File: src/rtl/reservation_station.sv
// Tomasulo reservation station: tagged entry allocation, CDB operand snooping,
// and in-order-by-index dispatch to one functional unit over valid/ready.
module reservation_station #(
  parameter int unsigned ENTRIES  = 3,
  parameter int unsigned DATA_W   = 32,
  parameter int unsigned TAG_W    = 4,
  parameter int unsigned TAG_BASE = 1
) (
  input  logic              clk,
  input  logic              nRST,
  input  logic              issueEN,
  input  logic [1:0]        ALUop,
  input  logic [DATA_W-1:0] Vj,
  input  logic [DATA_W-1:0] Vk,
  input  logic [TAG_W-1:0]  Qj,
  input  logic [TAG_W-1:0]  Qk,
  output logic [TAG_W-1:0]  issueTag,
  output logic              isFull,
  input  logic              CDBValid,
  input  logic [TAG_W-1:0]  CDBTag,
  input  logic [DATA_W-1:0] CDBData,
  output logic              dispValid,
  input  logic              aluReady,
  output logic [1:0]        dispOp,
  output logic [DATA_W-1:0] dispA,
  output logic [DATA_W-1:0] dispB,
  output logic [TAG_W-1:0]  dispTag
);

  localparam int unsigned IDX_W = (ENTRIES > 1) ? $clog2(ENTRIES) : 1;

  typedef enum logic {LK_FREE, LK_HELD} lock_t;

  logic [ENTRIES-1:0] busy_q, busy_d;
  logic [1:0]         op_q [ENTRIES];
  logic [1:0]         op_d [ENTRIES];
  logic [DATA_W-1:0]  vj_q [ENTRIES];
  logic [DATA_W-1:0]  vj_d [ENTRIES];
  logic [DATA_W-1:0]  vk_q [ENTRIES];
  logic [DATA_W-1:0]  vk_d [ENTRIES];
  logic [TAG_W-1:0]   qj_q [ENTRIES];
  logic [TAG_W-1:0]   qj_d [ENTRIES];
  logic [TAG_W-1:0]   qk_q [ENTRIES];
  logic [TAG_W-1:0]   qk_d [ENTRIES];
  lock_t              lock_q, lock_d;
  logic [IDX_W-1:0]   lock_idx_q, lock_idx_d;

  logic [IDX_W-1:0]   free_idx, rdy_idx, sel_idx;
  logic               free_found, rdy_found;
  logic [ENTRIES-1:0] ready;
  logic               accept, issue_ok, cdb_live;

  function automatic logic [TAG_W-1:0] tag_of(input logic [IDX_W-1:0] idx);
    return TAG_W'(TAG_BASE) + TAG_W'(idx);
  endfunction

  // Allocation and ready priority encoders, both lowest-index first.
  always_comb begin
    free_idx   = '0;
    free_found = 1'b0;
    rdy_idx    = '0;
    rdy_found  = 1'b0;
    for (int unsigned i = 0; i < ENTRIES; i++) begin
      ready[i] = busy_q[i] && (qj_q[i] == '0) && (qk_q[i] == '0);
      if (!busy_q[i] && !free_found) begin
        free_idx   = IDX_W'(i);
        free_found = 1'b1;
      end
      if (ready[i] && !rdy_found) begin
        rdy_idx   = IDX_W'(i);
        rdy_found = 1'b1;
      end
    end
  end

  always_comb begin
    isFull    = ~free_found;
    issueTag  = tag_of(free_idx);
    sel_idx   = (lock_q == LK_HELD) ? lock_idx_q : rdy_idx;
    dispValid = (lock_q == LK_HELD) || rdy_found;
    dispOp    = '0;
    dispA     = '0;
    dispB     = '0;
    dispTag   = '0;
    if (dispValid) begin
      dispOp  = op_q[sel_idx];
      dispA   = vj_q[sel_idx];
      dispB   = vk_q[sel_idx];
      dispTag = tag_of(sel_idx);
    end
  end

  assign accept   = dispValid && aluReady;
  assign issue_ok = issueEN && !isFull;
  assign cdb_live = CDBValid && (CDBTag != '0);

  // Issue only ever targets a non-busy slot while dispatch and wakeup touch
  // busy ones, so the three updates never collide on the same entry.
  always_comb begin
    busy_d     = busy_q;
    op_d       = op_q;
    vj_d       = vj_q;
    vk_d       = vk_q;
    qj_d       = qj_q;
    qk_d       = qk_q;
    lock_d     = lock_q;
    lock_idx_d = lock_idx_q;

    for (int unsigned i = 0; i < ENTRIES; i++) begin
      if (busy_q[i] && cdb_live && (qj_q[i] == CDBTag)) begin
        vj_d[i] = CDBData;
        qj_d[i] = '0;
      end
      if (busy_q[i] && cdb_live && (qk_q[i] == CDBTag)) begin
        vk_d[i] = CDBData;
        qk_d[i] = '0;
      end
    end

    if (accept) begin
      busy_d[sel_idx] = 1'b0;
      lock_d          = LK_FREE;
    end else if (dispValid) begin
      lock_d     = LK_HELD;
      lock_idx_d = sel_idx;
    end

    if (issue_ok) begin
      busy_d[free_idx] = 1'b1;
      op_d[free_idx]   = ALUop;
      if (cdb_live && (Qj == CDBTag)) begin
        vj_d[free_idx] = CDBData;
        qj_d[free_idx] = '0;
      end else begin
        vj_d[free_idx] = Vj;
        qj_d[free_idx] = Qj;
      end
      if (cdb_live && (Qk == CDBTag)) begin
        vk_d[free_idx] = CDBData;
        qk_d[free_idx] = '0;
      end else begin
        vk_d[free_idx] = Vk;
        qk_d[free_idx] = Qk;
      end
    end
  end

  always_ff @(posedge clk or negedge nRST) begin
    if (!nRST) begin
      busy_q     <= '0;
      lock_q     <= LK_FREE;
      lock_idx_q <= '0;
      for (int unsigned i = 0; i < ENTRIES; i++) begin
        op_q[i] <= '0;
        vj_q[i] <= '0;
        vk_q[i] <= '0;
        qj_q[i] <= '0;
        qk_q[i] <= '0;
      end
    end else begin
      busy_q     <= busy_d;
      lock_q     <= lock_d;
      lock_idx_q <= lock_idx_d;
      op_q       <= op_d;
      vj_q       <= vj_d;
      vk_q       <= vk_d;
      qj_q       <= qj_d;
      qk_q       <= qk_d;
    end
  end

endmodule

File: config.mk
export PLATFORM = ihp-sg13g2
export DESIGN_NAME = reservation_station
export DESIGN_NICKNAME = d
export VERILOG_FILES = /design/src/rtl/reservation_station.sv
export SDC_FILE = /design/constraint.sdc
export NUM_CORES = 1
export LEC_CHECK = 0
export ABC_AREA = 1
export BUFFER_PORTS_ARGS = -buffer_cell sg13g2_buf_1
export CORE_MARGIN = 20
export CORE_UTILIZATION = 25
export DETAILED_ROUTE_END_ITERATION = 7
export HOLD_SLACK_MARGIN = 0.12
export PLACE_DENSITY = 0.49
export REMOVE_ABC_BUFFERS = 1
export SLEW_MARGIN = 5
export SYNTH_ARGS = -nofsm -noshare
export SYNTH_HDL_FRONTEND = slang
export SYNTH_SLANG_ARGS = --single-unit
File: constraint.sdc
create_clock -name clk -period 1.7 [get_ports clk]
set_input_delay 0.085 -clock clk [delete_from_list [all_inputs] [get_ports clk]]
set_output_delay 0.085 -clock clk [all_outputs]
set_load 0.005 [all_outputs]
== After elaboration in Yosys (flattened, before gate mapping) ==
Cells that the tools add are included.
Word-level totals
  register bits: 228
  input port bits: 115
  output and inout bits: 76
  word-level logic and storage cells: 152
Operators by class
  muxes and demuxes: 65
  equal/unequal tests: 8
  $add $sub $neg: 2
  reductions and logical operators: 42
  order comparisons: 7
  bitwise logic cells: 10
Operators by type and width (number)
  $mux 32: 13
  $bwmux 96: 4
  $mux 96: 4
  $bmux 32 s2: 2
  $demux 32 s2: 1
  $mux 12: 4
  $eq 4x4->1: 8
  $mux 4: 7
  $logic_and 1x1->1: 27
  $and 12x12->12: 2
  $bwmux 12: 2
  $logic_not 4->1: 6
  $mux 2: 7
  $mux 1: 12
  $not 12->12: 1
  $mux 3: 3
  $demux 4 s2: 1
  $add 1x2->3 const A: 2
  $bwmux 6: 1
  $ge 3x3->1 const B: 2
  $lt 2x3->1 const B: 2
  $not 2->3: 2
  $logic_not 1->1: 5
  $bmux 2 s2: 1
  other kinds (12): 15

== Depth between registers and ports, before layout ==
Gate-level depths: netlist (run 1).
  word-level depth: 20
  mapped depth: 14
  mapped depth without buffers: 11

== Worst setup path after synthesis (run 1) ==
Ideal clock, no wire load.
  path type: register to register
  start point: reg busy_q[1]
  end point: reg busy_q[1]
  data required time: 1.578 ns
  buffers on the path: 4
  arrival time: 1.078 ns
  stages on the path, launching flop included: 14
  setup slack: 0.501 ns
  library setup time: 0.122 ns
  period minus slack after synthesis: 1.199 ns
  cell sequence: dfrbpq_1 > buf_8 > nand3_1 > nor3_2 > inv_2 > nand3_1 > nand2_2 > buf_8 > nor2_2 > buf_8 > buf_16 > inv_4 > o21ai_1 > nand2_1
Between the ends
  longest elaborated chain between the ends: 17
  elaborated cells between the ends (all ways): 36
  those cells by class: order compare (4); mux (15); bitwise (3); reduce/logical (14)
Ends and longest elaborated chain
  from (decl): RTL line 34  | logic [ENTRIES-1:0] busy_q, busy_d;
  from (signal assigned): RTL line 161  | busy_q <= busy_d;
  $logic_and 1x1->1 (2 in series): RTL line 64  | ready[i] = busy_q[i] && (qj_q[i] == '0) && (qk_q[i] == '0);
  $logic_and 1x1->1: RTL line 69  | if (ready[i] && !rdy_found) begin
  $mux 1: RTL line 69
  $logic_not 1->1: RTL line 69
  $logic_and 1x1->1: RTL line 69
  $mux 2: RTL line 69
  $mux 2: RTL line 79  | sel_idx = (lock_q == LK_HELD) ? lock_idx_q : rdy_idx;
  $lt 2x3->1 (not written as such) / $ge 2x1->1 (equally long branches): RTL line 121  | busy_d[sel_idx] = 1'b0;
  $logic_and 1x1->1 (not written as such): RTL line 121
  $mux 1 (not written as such): RTL line 121
  $demux 1 s2: RTL line 121
  $not 3->3 (no source line)
  $and 3x3->3 (no source line)
  $mux 3: RTL line 120  | if (accept) begin
  $or 3x3->3 (no source line)
  $mux 3 (*): RTL line 128  | if (issue_ok) begin
  named net busy_d[1]: RTL line 34
Mark *: on every way through the listed nets, which the timed path passes. The rest lies on a longest branch.
A chain may end at the register's enable or synchronous reset.

== Final worst setup path (run 1) ==
  start point: reg qk_q[10] (netlist name)
  end point: out dispB[25]
Between the ends
  longest elaborated chain between the ends: 15
  elaborated cells between the ends (all ways): 18
  those cells by class: mux (10); bitwise (1); reduce/logical (7)
Ends and longest elaborated chain
  from (decl): RTL line 43  | logic [TAG_W-1:0] qk_q [ENTRIES];
  from (signal assigned): RTL line 168  | qk_q <= qk_d;
  $logic_not 4->1 (*): RTL line 64
  $logic_and 1x1->1 (*): RTL line 64
  $mux 1 (*): RTL line 69
  $logic_not 1->1: RTL line 69
  $logic_and 1x1->1: RTL line 69
  $mux 1: RTL line 69
  $logic_not 1->1: RTL line 69
  $logic_and 1x1->1: RTL line 69
  $mux 2: RTL line 69
  $mux 2: RTL line 79
  $not 2->3 (not written as such): RTL line 88  | dispB = vk_q[sel_idx];
  $bmux 32 s2: RTL line 88
  $mux 32 (not written as such) (2 in series): RTL line 88
  $mux 32 (*): RTL line 85  | if (dispValid) begin
  to (decl): RTL line 26  | output logic [DATA_W-1:0] dispB,
Mark *: on every way between the ends. The rest lies on a longest branch, timed or not. The select of a mux whose other input is x is not followed.

==> results of run 1 <==
-- state kept, by name (all words and copies together), names as in the netlist --
register and cells:
qk_q 12, lock_idx_q 2, lock_q 1, op_q 6
qj_q 12, busy_q 3, vk_q 96, vj_q 96
-- power groups by stage --
stage,Clock [uW],Combinational [uW],Sequential [uW]
after global placement,0,13000,11800
final,5420,15200,11900
after CTS,5420,14500,11800
after floorplan,0,7740,11400
after detailed placement,0,13000,11800
after global routing,5640,16700,12000
-- repair_timing --
item	CTS	global route
hold endpoints to repair	123	0
hold buffers	70	0
setup buffers	13	18
endpoints found under the setup margin	68	98
pin swaps	9	17
gates resized for setup	189	101
-- final timing paths --
check | start | to | slack (ps) | depth (start not counted)
min in group asynchronous | nRST | vk_q[83]$_DFF_PN0_ | 340 | 2
max in group asynchronous | nRST | qk_q[4]$_DFF_PN0_ | 890 | 4
min reg2reg | op_q[0]$_DFFE_PN0P_ | op_q[0]$_DFFE_PN0P_ | 310 | 2
max | qk_q[10]$_DFF_PN0_ | dispB[25] | -30 | 14
max reg2reg | qk_q[4]$_DFF_PN0_ | vk_q[39]$_DFF_PN0_ | 120 | 11
min | Vj[3] | vj_q[67]$_DFF_PN0_ | 150 | 5
-- metal layers --
metal | track usage, % | wire [um]
Metal4 | 0.03450 | 3629
Metal2 | 20.31 | 52770
Metal5 | 0 | 25
Metal3 | 14.81 | 50970
-- metrics by stage --
stage	instance area, um2	total power [uW]	std cells
4_1_cts	38550	31760	3052
6_report	39200	32450	3069
3_5_place_dp	34530	24790	2927
5_1_grt	39200	34320	3069
3_3_place_gp	34500	24810	2924
2_1_floorplan	28600	19170	2267
-- critical path, cell delays in order (launching register included) --
cell	delay, ps
dfrbpq_2	190
inv_2	30
nand2b_1	70
nor2_2	110
a21oi_2	100
a21oi_2	110
buf_8	110
inv_8	40
nor2_2	100
buf_8	130
buf_1	80
nand2_2	40
nor2b_2	90
nor2b_1	60
buf_2	100
-- cells in the final DEF (no fill, tap or decap), drive strengths merged --
cell type / n
and2: 4
dlygate4sd3: 70
nand3: 464
nor2: 49
tielo: 3
xor2: 32
a21o: 1
o21ai: 440
dfrbpq: 228
a21oi: 17
nor3: 4
nand2: 577
buf: 731
inv: 129
nor2b: 137
nand2b: 175
nor4: 8
-- cell families after synthesis --
logic type	Yosys count
AOI/OAI and AO/OA	458
xor gates and xnor gates	32
buffers and inverters	390
DFF	228
other	1
and+or+nand+nor	1418
-- final cells by class --
class,count,area [um2]
fillers,8658,86170
multi-input cells,1908,17070
flip-flops and latches,228,11190
repair buffers,760,8270
clock buffers,41,1860
inverters,128,783.8
tie cells,3,21.77
clock inverters,1,10.89
==> impl_metrics.csv, run 1 <==
group,metric,value,unit
layout,final_util,31.27,%
critical_path,cp.arrival,1640,ps
logic_synthesis,synthTopCellsByArea,"dfrbpq_1, nand3_1, nand2_1",
layout,drive_above_1_share,16.94,%
power,power_density,827.8,nW/um2
clock_network,clock-root-buffer,"buf_16",
timing,fin_crit_sh,101.7,%
layout,n_antenna_cell,0,
route,ant_nets,0,
logic_synthesis,syn_area,31840,um2
outcome,violations,"setup timing",
global_route,grt_max_degree,9,
timing,maxSlewHeadroom,87.86,%
timing,tightest_slew,304.5,ps
critical_path,critPathCaptureType,"output port",
clock_network,cts_max_path_buffers,3,
min_path,hp-class,"primary input to flop",
floorplan,core_region_area,125400,um2
critical_path,crit_type,"flop to output port",
timing,rsz0062_at_grt,"true",
clock_network,cts_buffers,38,
outcome,status,"finished with violations",
floorplan,die-height,396.9,um
logic_synthesis,synth-compound-area-share,13.08,%
timing,drv_fanout,0,
timing,max_freq,0.5782,GHz
floorplan,die_w,396.9,um
logic_synthesis,synth_common_cells,"nand2_1, nand3_1, o21ai_1",
clock_network,cts_tree,"done",
power,seq_power_share,36.5,%
logic_synthesis,yosysMostFrequentCell,"nand2_1",
route,drtIter0Drc,1118,
flow_run,maxCapViolCount,0,
route,wirelength,107400,um
route,vias_per_cell,6.098,
logic_synthesis,synth_top_area_share,35.08,%
logic_synthesis,synthSimpleGateAreaFrac,37.77,%
timing,hold-worst-slack,147.6,ps
route,drt_first_pass_iters,5,
logic_synthesis,yosysSeqAreaShare,35.08,%
global_route,first_global_vias,19060,
floorplan,start_util,25.40,%
clock_network,clock_latency,280,ps
power,switching_power,10570,uW
logic_synthesis,synth_top_cell_by_area,"dfrbpq_1",
power,swShare,32.59,%
place,gp_congestion,0.5223,
power,p_leak,5.590,uW
logic_synthesis,yosys.area_share.xor_xnor,1.459,%
logic_synthesis,yosysUniqueCellTypes,28,
route,drc,0,
timing,post-route-min-period,1730,ps
power,p_clk_share,16.7,%
logic_synthesis,synth_comb_area_leader,"simple AND/OR/NAND/NOR gates",
clock_network,htreeDepth,3,
critical_path,crit_path_max_fanout,6,
place,dp_hpwl,84270,um
logic_synthesis,yosysWarnings,1,
route,drt-wirelength-per-cell,35.00,um
timing,hold_viol,0,
global_route,grtUsageTotal,8.666,%
logic_synthesis,synth_flop_cell,"dfrbpq_1",
global_route,grt_overflow,0,
floorplan,dieArea,157500,um2
timing,tns,-254.2,ps
floorplan,fp-row-count,93,
timing,worst_clock_skew,9.255,ps
place,port_buffers,187,
layout,area_delta_synth_final,23.12,%
global_route,antenna_found_initial,0,
timing,slew_violations,0,
critical_path,cp_data_required_time,1620,ps
power,peakVddDrop,41810,uV
floorplan,nWellTaps,0,
timing,setup_viol,18,
logic_synthesis,syn_avg_cell_area,12.60,um2
floorplan,io_pins,191,
timing,worst_slack,-29.62,ps
global_route,grt_pass1_wl,154100,um
power,power_frac_comb,46.8,%
power,p_int,21870,uW
logic_synthesis,synth_mux_area_share,0,%
place,dp_slack,-70.71,ps
logic_synthesis,ys_seq_elements,228,
clock_network,path_clk_slew,30,ps
logic_synthesis,synth_cells,2527,
layout,nets,3182,
critical_path,start_kind,"flop",
clock_network,cts.sink_count,228,
route,via_count,18720,
No activity file was read; power rests on OpenSTA's default activity.
==> run 2, diff against run 1 <==
--- a/config.mk
+++ b/config.mk
@@ -7,7 +7,6 @@
 export LEC_CHECK = 0
 export ABC_AREA = 1
 export BUFFER_PORTS_ARGS = -buffer_cell sg13g2_buf_1
-export CORE_MARGIN = 20
 export CORE_UTILIZATION = 25
 export DETAILED_ROUTE_END_ITERATION = 7
 export HOLD_SLACK_MARGIN = 0.12
==> impl_metrics.csv, run 2 (synthesis results as in run 1) <==
group,metric,value,unit
outcome,status,"finished with violations",
outcome,violations,"setup timing",
clock_network,cts_tree,"done",
critical_path,cp_data_required_time,1620,ps
clock_network,htreeDepth,3,
route,via_count,18810,
min_path,hp-class,"primary input to flop",
route,drc,0,
place,dp_slack,5.805,ps
critical_path,cp.arrival,1740,ps
layout,final_cell_mix,"nand2_1, nand3_1, buf_1",
floorplan,dieArea,153600,um2
timing,max_freq,0.5491,GHz
timing,tns,-4496,ps
power,power_density,831.5,nW/um2
place,placed_area,34750,um2
route,vias_per_cell,6.077,
route,ant_nets,0,
place,port_buffers,187,
timing,worst_slack,-121.3,ps
power,power,32850,uW
timing,tightest_slew,345.8,ps
floorplan,nWellTaps,0,
timing,rsz0062_at_grt,"true",
critical_path,crit_type,"flop to output port",
clock_network,cts_max_path_buffers,3,
floorplan,io_pins,191,
timing,slew_violations,0,
timing,setup_viol,67,
power,p_leak,5.651,uW
timing,fin_crit_sh,107.1,%
layout,final_common_cell,"nand2_1",
global_route,grt_max_degree,9,
global_route,antenna_found_initial,0,
place,gp_congestion,0.4904,
layout,drive_above_1_share,16.45,%
floorplan,die-height,391.9,um
timing,hold-worst-slack,152.7,ps
place,dp_hpwl,82900,um
global_route,first_global_vias,19280,
clock_network,clock_latency,270,ps
route,drt-wirelength-per-cell,33.78,um
timing,post-route-min-period,1821,ps
floorplan,core_region_area,126600,um2
critical_path,critPathCaptureType,"output port",
floorplan,start_util,25.16,%
clock_network,path_clk_slew,30,ps
timing,maxSlewHeadroom,86.21,%
layout,area_delta_synth_final,24.08,%
layout,stdcell_area,39510,um2
layout,n_antenna_cell,0,
global_route,grt_pass1_wl,151100,um
timing,drv_fanout,0,
clock_network,clock-root-buffer,"buf_16",
flow_run,maxCapViolCount,0,
timing,worst_clock_skew,6.128,ps
layout,nets,3208,
clock_network,cts_buffers,38,
global_route,grtUsageTotal,8.705,%
timing,hold_viol,0,
power,peakVddDrop,17040,uV
route,wirelength,104500,um
critical_path,crit_path_max_fanout,8,
layout,largest_registers,"vj_q: 96 flops, vk_q: 96 flops",
route,drtIter0Drc,1010,
route,drt_first_pass_iters,5,
floorplan,die_w,391.9,um
floorplan,fp-row-count,94,
critical_path,start_kind,"flop",
global_route,grt_overflow,0,
clock_network,cts.sink_count,228,
==> run 2: per-stage QoR <==
| step | std cells | utilization [%] |
|---|---|---|
| finish | 3095 | 31.22 |
| global route | 3095 | 31.22 |
| CTS | 3083 | 30.88 |
| detailed placement | 2942 | 27.46 |
| global placement | 2942 | 27.46 |
| floorplan | 2267 | - |
==> run 2: critical path: stages, from the launching register on <==
cell and delay (ps):
dfrbpq_2 190, inv_2 30, nand3_1 100, nor3_2 180
buf_2 130, a21oi_2 60, buf_8 100, nor2_2 110
buf_8 140, buf_16 90, buf_1 70, nand2_2 40
nor2b_2 80, nor2b_1 50, buf_2 80
==> run 2: final cells by class <==
cell class	instances	area, um2
clock inverter	1	10.89
clock buffer	41	1860
timing repair buffer	786	8651
sequential	228	11180
inverter	128	763.9
multi-input combinational	1908	17020
tie	3	21.77
fill	8746	87040
==> run 2: worst paths after layout <==
kind / startpoint / to / slack, ps / depth (start not counted)
hold reg to reg: op_q[0]$_DFFE_PN0P_ / op_q[0]$_DFFE_PN0P_ / 300 / 2
setup / recovery: qk_q[7]$_DFF_PN0_ / dispA[12] / -120 / 14
max in group asynchronous: nRST / vk_q[93]$_DFF_PN0_ / 890 / 3
setup reg to reg: busy_q[1]$_DFF_PN0_ / vj_q[46]$_DFF_PN0_ / 150 / 10
min in group asynchronous: nRST / vk_q[36]$_DFF_PN0_ / 370 / 2
hold / removal: Vj[14] / vj_q[78]$_DFF_PN0_ / 150 / 5
==> run 2: routing by layer <==
layer | vias up | wire length (um) | GRT usage [%]
Metal1 | 9591 | - | -
Metal2 | 8788 | 50490 | 19.79
Metal3 | 425 | 50700 | 15.26
Metal4 | 4 | 3320 | 0.1230
Metal5 | - | 30 | 0
==> run 2: where the power goes <==
part / internal (uW) / switching, uW
Sequential: 10800 / 1020
Clock: 3520 / 1890
Combinational: 7970 / 7630
Total: 22300 / 10500
==> run 2: what timing repair did <==
item                                    in CTS  in global routing
setup buffers                               28                 13
resized for setup                          197                 70
endpoints found under the setup margin      68                 69
pin swaps                                   18                 15
hold endpoints to repair                   137                  0
hold buffers                                71                  0
==> run 3, diff against run 2 <==
--- a/config.mk
+++ b/config.mk
@@ -7,10 +7,13 @@
 export LEC_CHECK = 0
 export ABC_AREA = 1
 export BUFFER_PORTS_ARGS = -buffer_cell sg13g2_buf_1
+export CELL_PAD_IN_SITES_DETAIL_PLACEMENT = 0
+export CELL_PAD_IN_SITES_GLOBAL_PLACEMENT = 2
+export CORE_MARGIN = 24
 export CORE_UTILIZATION = 25
 export DETAILED_ROUTE_END_ITERATION = 7
 export HOLD_SLACK_MARGIN = 0.12
-export PLACE_DENSITY = 0.49
+export PLACE_DENSITY = 0.67
 export REMOVE_ABC_BUFFERS = 1
 export SLEW_MARGIN = 5
 export SYNTH_ARGS = -nofsm -noshare
==> impl_metrics.csv, run 3 (synthesis results as in run 1) <==
group,metric,value,unit
layout,nFillCells,8565,
global_route,grt_overflow,0,
clock_network,cts_tree,"done",
timing,slew_violations,0,
global_route,grt_pass1_wl,157800,um
floorplan,io_pins,191,
layout,final_util,31.92,%
global_route,grtUsageTotal,8.513,%
outcome,status,"finished with violations",
critical_path,crit_path_max_fanout,6,
clock_network,cts.sink_count,228,
route,vias_per_cell,6.153,
timing,rsz0062_at_grt,"true",
critical_path,start_kind,"flop",
timing,hold-worst-slack,146.1,ps
critical_path,slowest_delay,170,ps
route,drt-wirelength-per-cell,35.41,um
route,drt_first_pass_iters,5,
timing,tns,-3100,ps
min_path,hp-class,"primary input to flop",
critical_path,r2r_cells,14,
floorplan,dieArea,163900,um2
power,peakVddDrop,31030,uV
floorplan,nWellTaps,0,
layout,final_cell_mix,"nand2_1, nand3_1, o21ai_1",
route,drtIter0Drc,1130,
floorplan,die-height,404.9,um
floorplan,core_region_area,125400,um2
route,drt-metal2-wl,52900,um
outcome,violations,"setup timing",
route,drc,0,
power,power,33890,uW
critical_path,crit_chain,"nor2_1, nand2_2, nor3_2, buf_2, a21oi_2, buf_8, nor2_2, buf_8, buf_1, buf_8, nand2_2, nor2b_2, nor2b_2, buf_2",
timing,drv_fanout,0,
floorplan,start_util,25.40,%
clock_network,path_clk_slew,20,ps
place,port_buffers,187,
timing,maxSlewHeadroom,84.07,%
floorplan,fp-row-count,93,
clock_network,clock_latency,280,ps
global_route,first_global_vias,19470,
critical_path,crit_type,"flop to output port",
global_route,antenna_found_initial,1,
timing,worst_slack,-104.3,ps
layout,n_antenna_cell,0,
clock_network,clock-root-buffer,"buf_16",
critical_path,crit_slowest_cell,"dfrbpq_1",
layout,largest_registers,"vj_q: 96 flops, vk_q: 96 flops",
place,placed_area,34620,um2
place,gp_congestion,0.5161,
timing,worst_clock_skew,6.424,ps
layout,stdcell_area,40010,um2
clock_network,htreeDepth,3,
timing,max_freq,0.5542,GHz
route,dr_wl_metal4,2926,um
route,via_count,19090,
power,power_density,847.0,nW/um2
layout,nets,3215,
timing,fin_crit_sh,106.1,%
critical_path,r2r-start,"qj_q[4]$_DFF_PN0_",
critical_path,cp_common_cell,"buf_8",
layout,seq_area,11170,um2
critical_path,ff2ff_setup_slack,120,ps
critical_path,cp_data_required_time,1620,ps
clock_network,cts_buffers,38,
layout,final_common_cell,"nand2_1",
route,wl_metal3,53990,um
critical_path,critPathCaptureType,"output port",
timing,tightest_slew,399.5,ps
route,ant_nets,0,
flow_run,maxCapViolCount,0,
layout,drive_above_1_share,17.76,%
critical_path,r2r-end,"busy_q[1]$_DFF_PN0_",
place,dp_hpwl,86850,um
power,p_leak,5.569,uW
min_path,hold_end,"vj_q[88]$_DFF_PN0_",
layout,area_delta_synth_final,25.67,%
timing,hold_viol,0,
timing,post-route-min-period,1804,ps
route,wirelength,109800,um
min_path,hold_depth,5,
floorplan,die_w,404.9,um
timing,setup_viol,64,
critical_path,cp.arrival,1720,ps
global_route,grt_max_degree,9,
min_path,holdCritStartpoint,"Vj[24]",
clock_network,cts_max_path_buffers,3,
layout,multi_input_area,17090,um2
## run 3: cell count changes in the layout (fill, tap and decap cells not counted), sizes merged
cell | previous run | this run
buf | 756 | 758
dlygate4sd3 | 71 | 76
## run 3: how the worst max path moves through the flow
stage                     slack, ps                  to                 from
after floorplan               -2780  vj_q[64]$_DFF_PN0_  busy_q[0]$_DFF_PN0_
after global placement          -30           dispB[16]    qk_q[8]$_DFF_PN0_
after detailed placement        -90   vk_q[4]$_DFF_PN0_            CDBTag[1]
after CTS                      -140           dispA[12]    qj_q[7]$_DFF_PN0_
after global routing           -270           dispA[12]    qk_q[4]$_DFF_PN0_
final                          -100           dispA[16]    qj_q[4]$_DFF_PN0_
## run 3: final cells by class
cell class                 instances  share of cell area (%)
multi-input combinational       1908                   42.71
sequential                       228                   27.93
clock buffer                      41                   4.648
timing repair buffer             793                   22.72
tie                                3                 0.05441
inverter                         128                   1.918
clock inverter                     1                 0.02721
## run 3: per-layer routing
metal	vias up	share of wire, %	GRT usage [%]
Metal1	9590	-	-
Metal4	2	2.7	0.01017
Metal5	-	0.017	0
Metal3	508	49	15.23
Metal2	8987	48	19.11
## run 3: report_power, final
group	internal [uW]	switching [uW]	total (uW)
clock	3520	1890	5410
sequential	10800	957	11800
combinational	8610	8090	16700
## run 3: worst max-delay path: cells and delay by family (launching register included)
kind,cells,cell delay (ps)
buf+inv,6,590
compound gates,1,60
flops,1,170
simple gates,7,610
## run 3: stage by stage
step	instances	setup slack, ps
global placement	2944	-33.84
finish	3102	-104.3
floorplan	2267	-2778
detailed placement	2947	-94.05
global route	3102	-274.4
CTS	3092	-141.2
## run 3: what timing repair did
action / CTS / global route
endpoints found under the setup margin: 69 / 80
pin swaps: 35 / 27
setup buffers: 29 / 15
hold buffers: 76 / 0
gates resized for setup: 242 / 91
hold endpoints to repair: 153 / 0
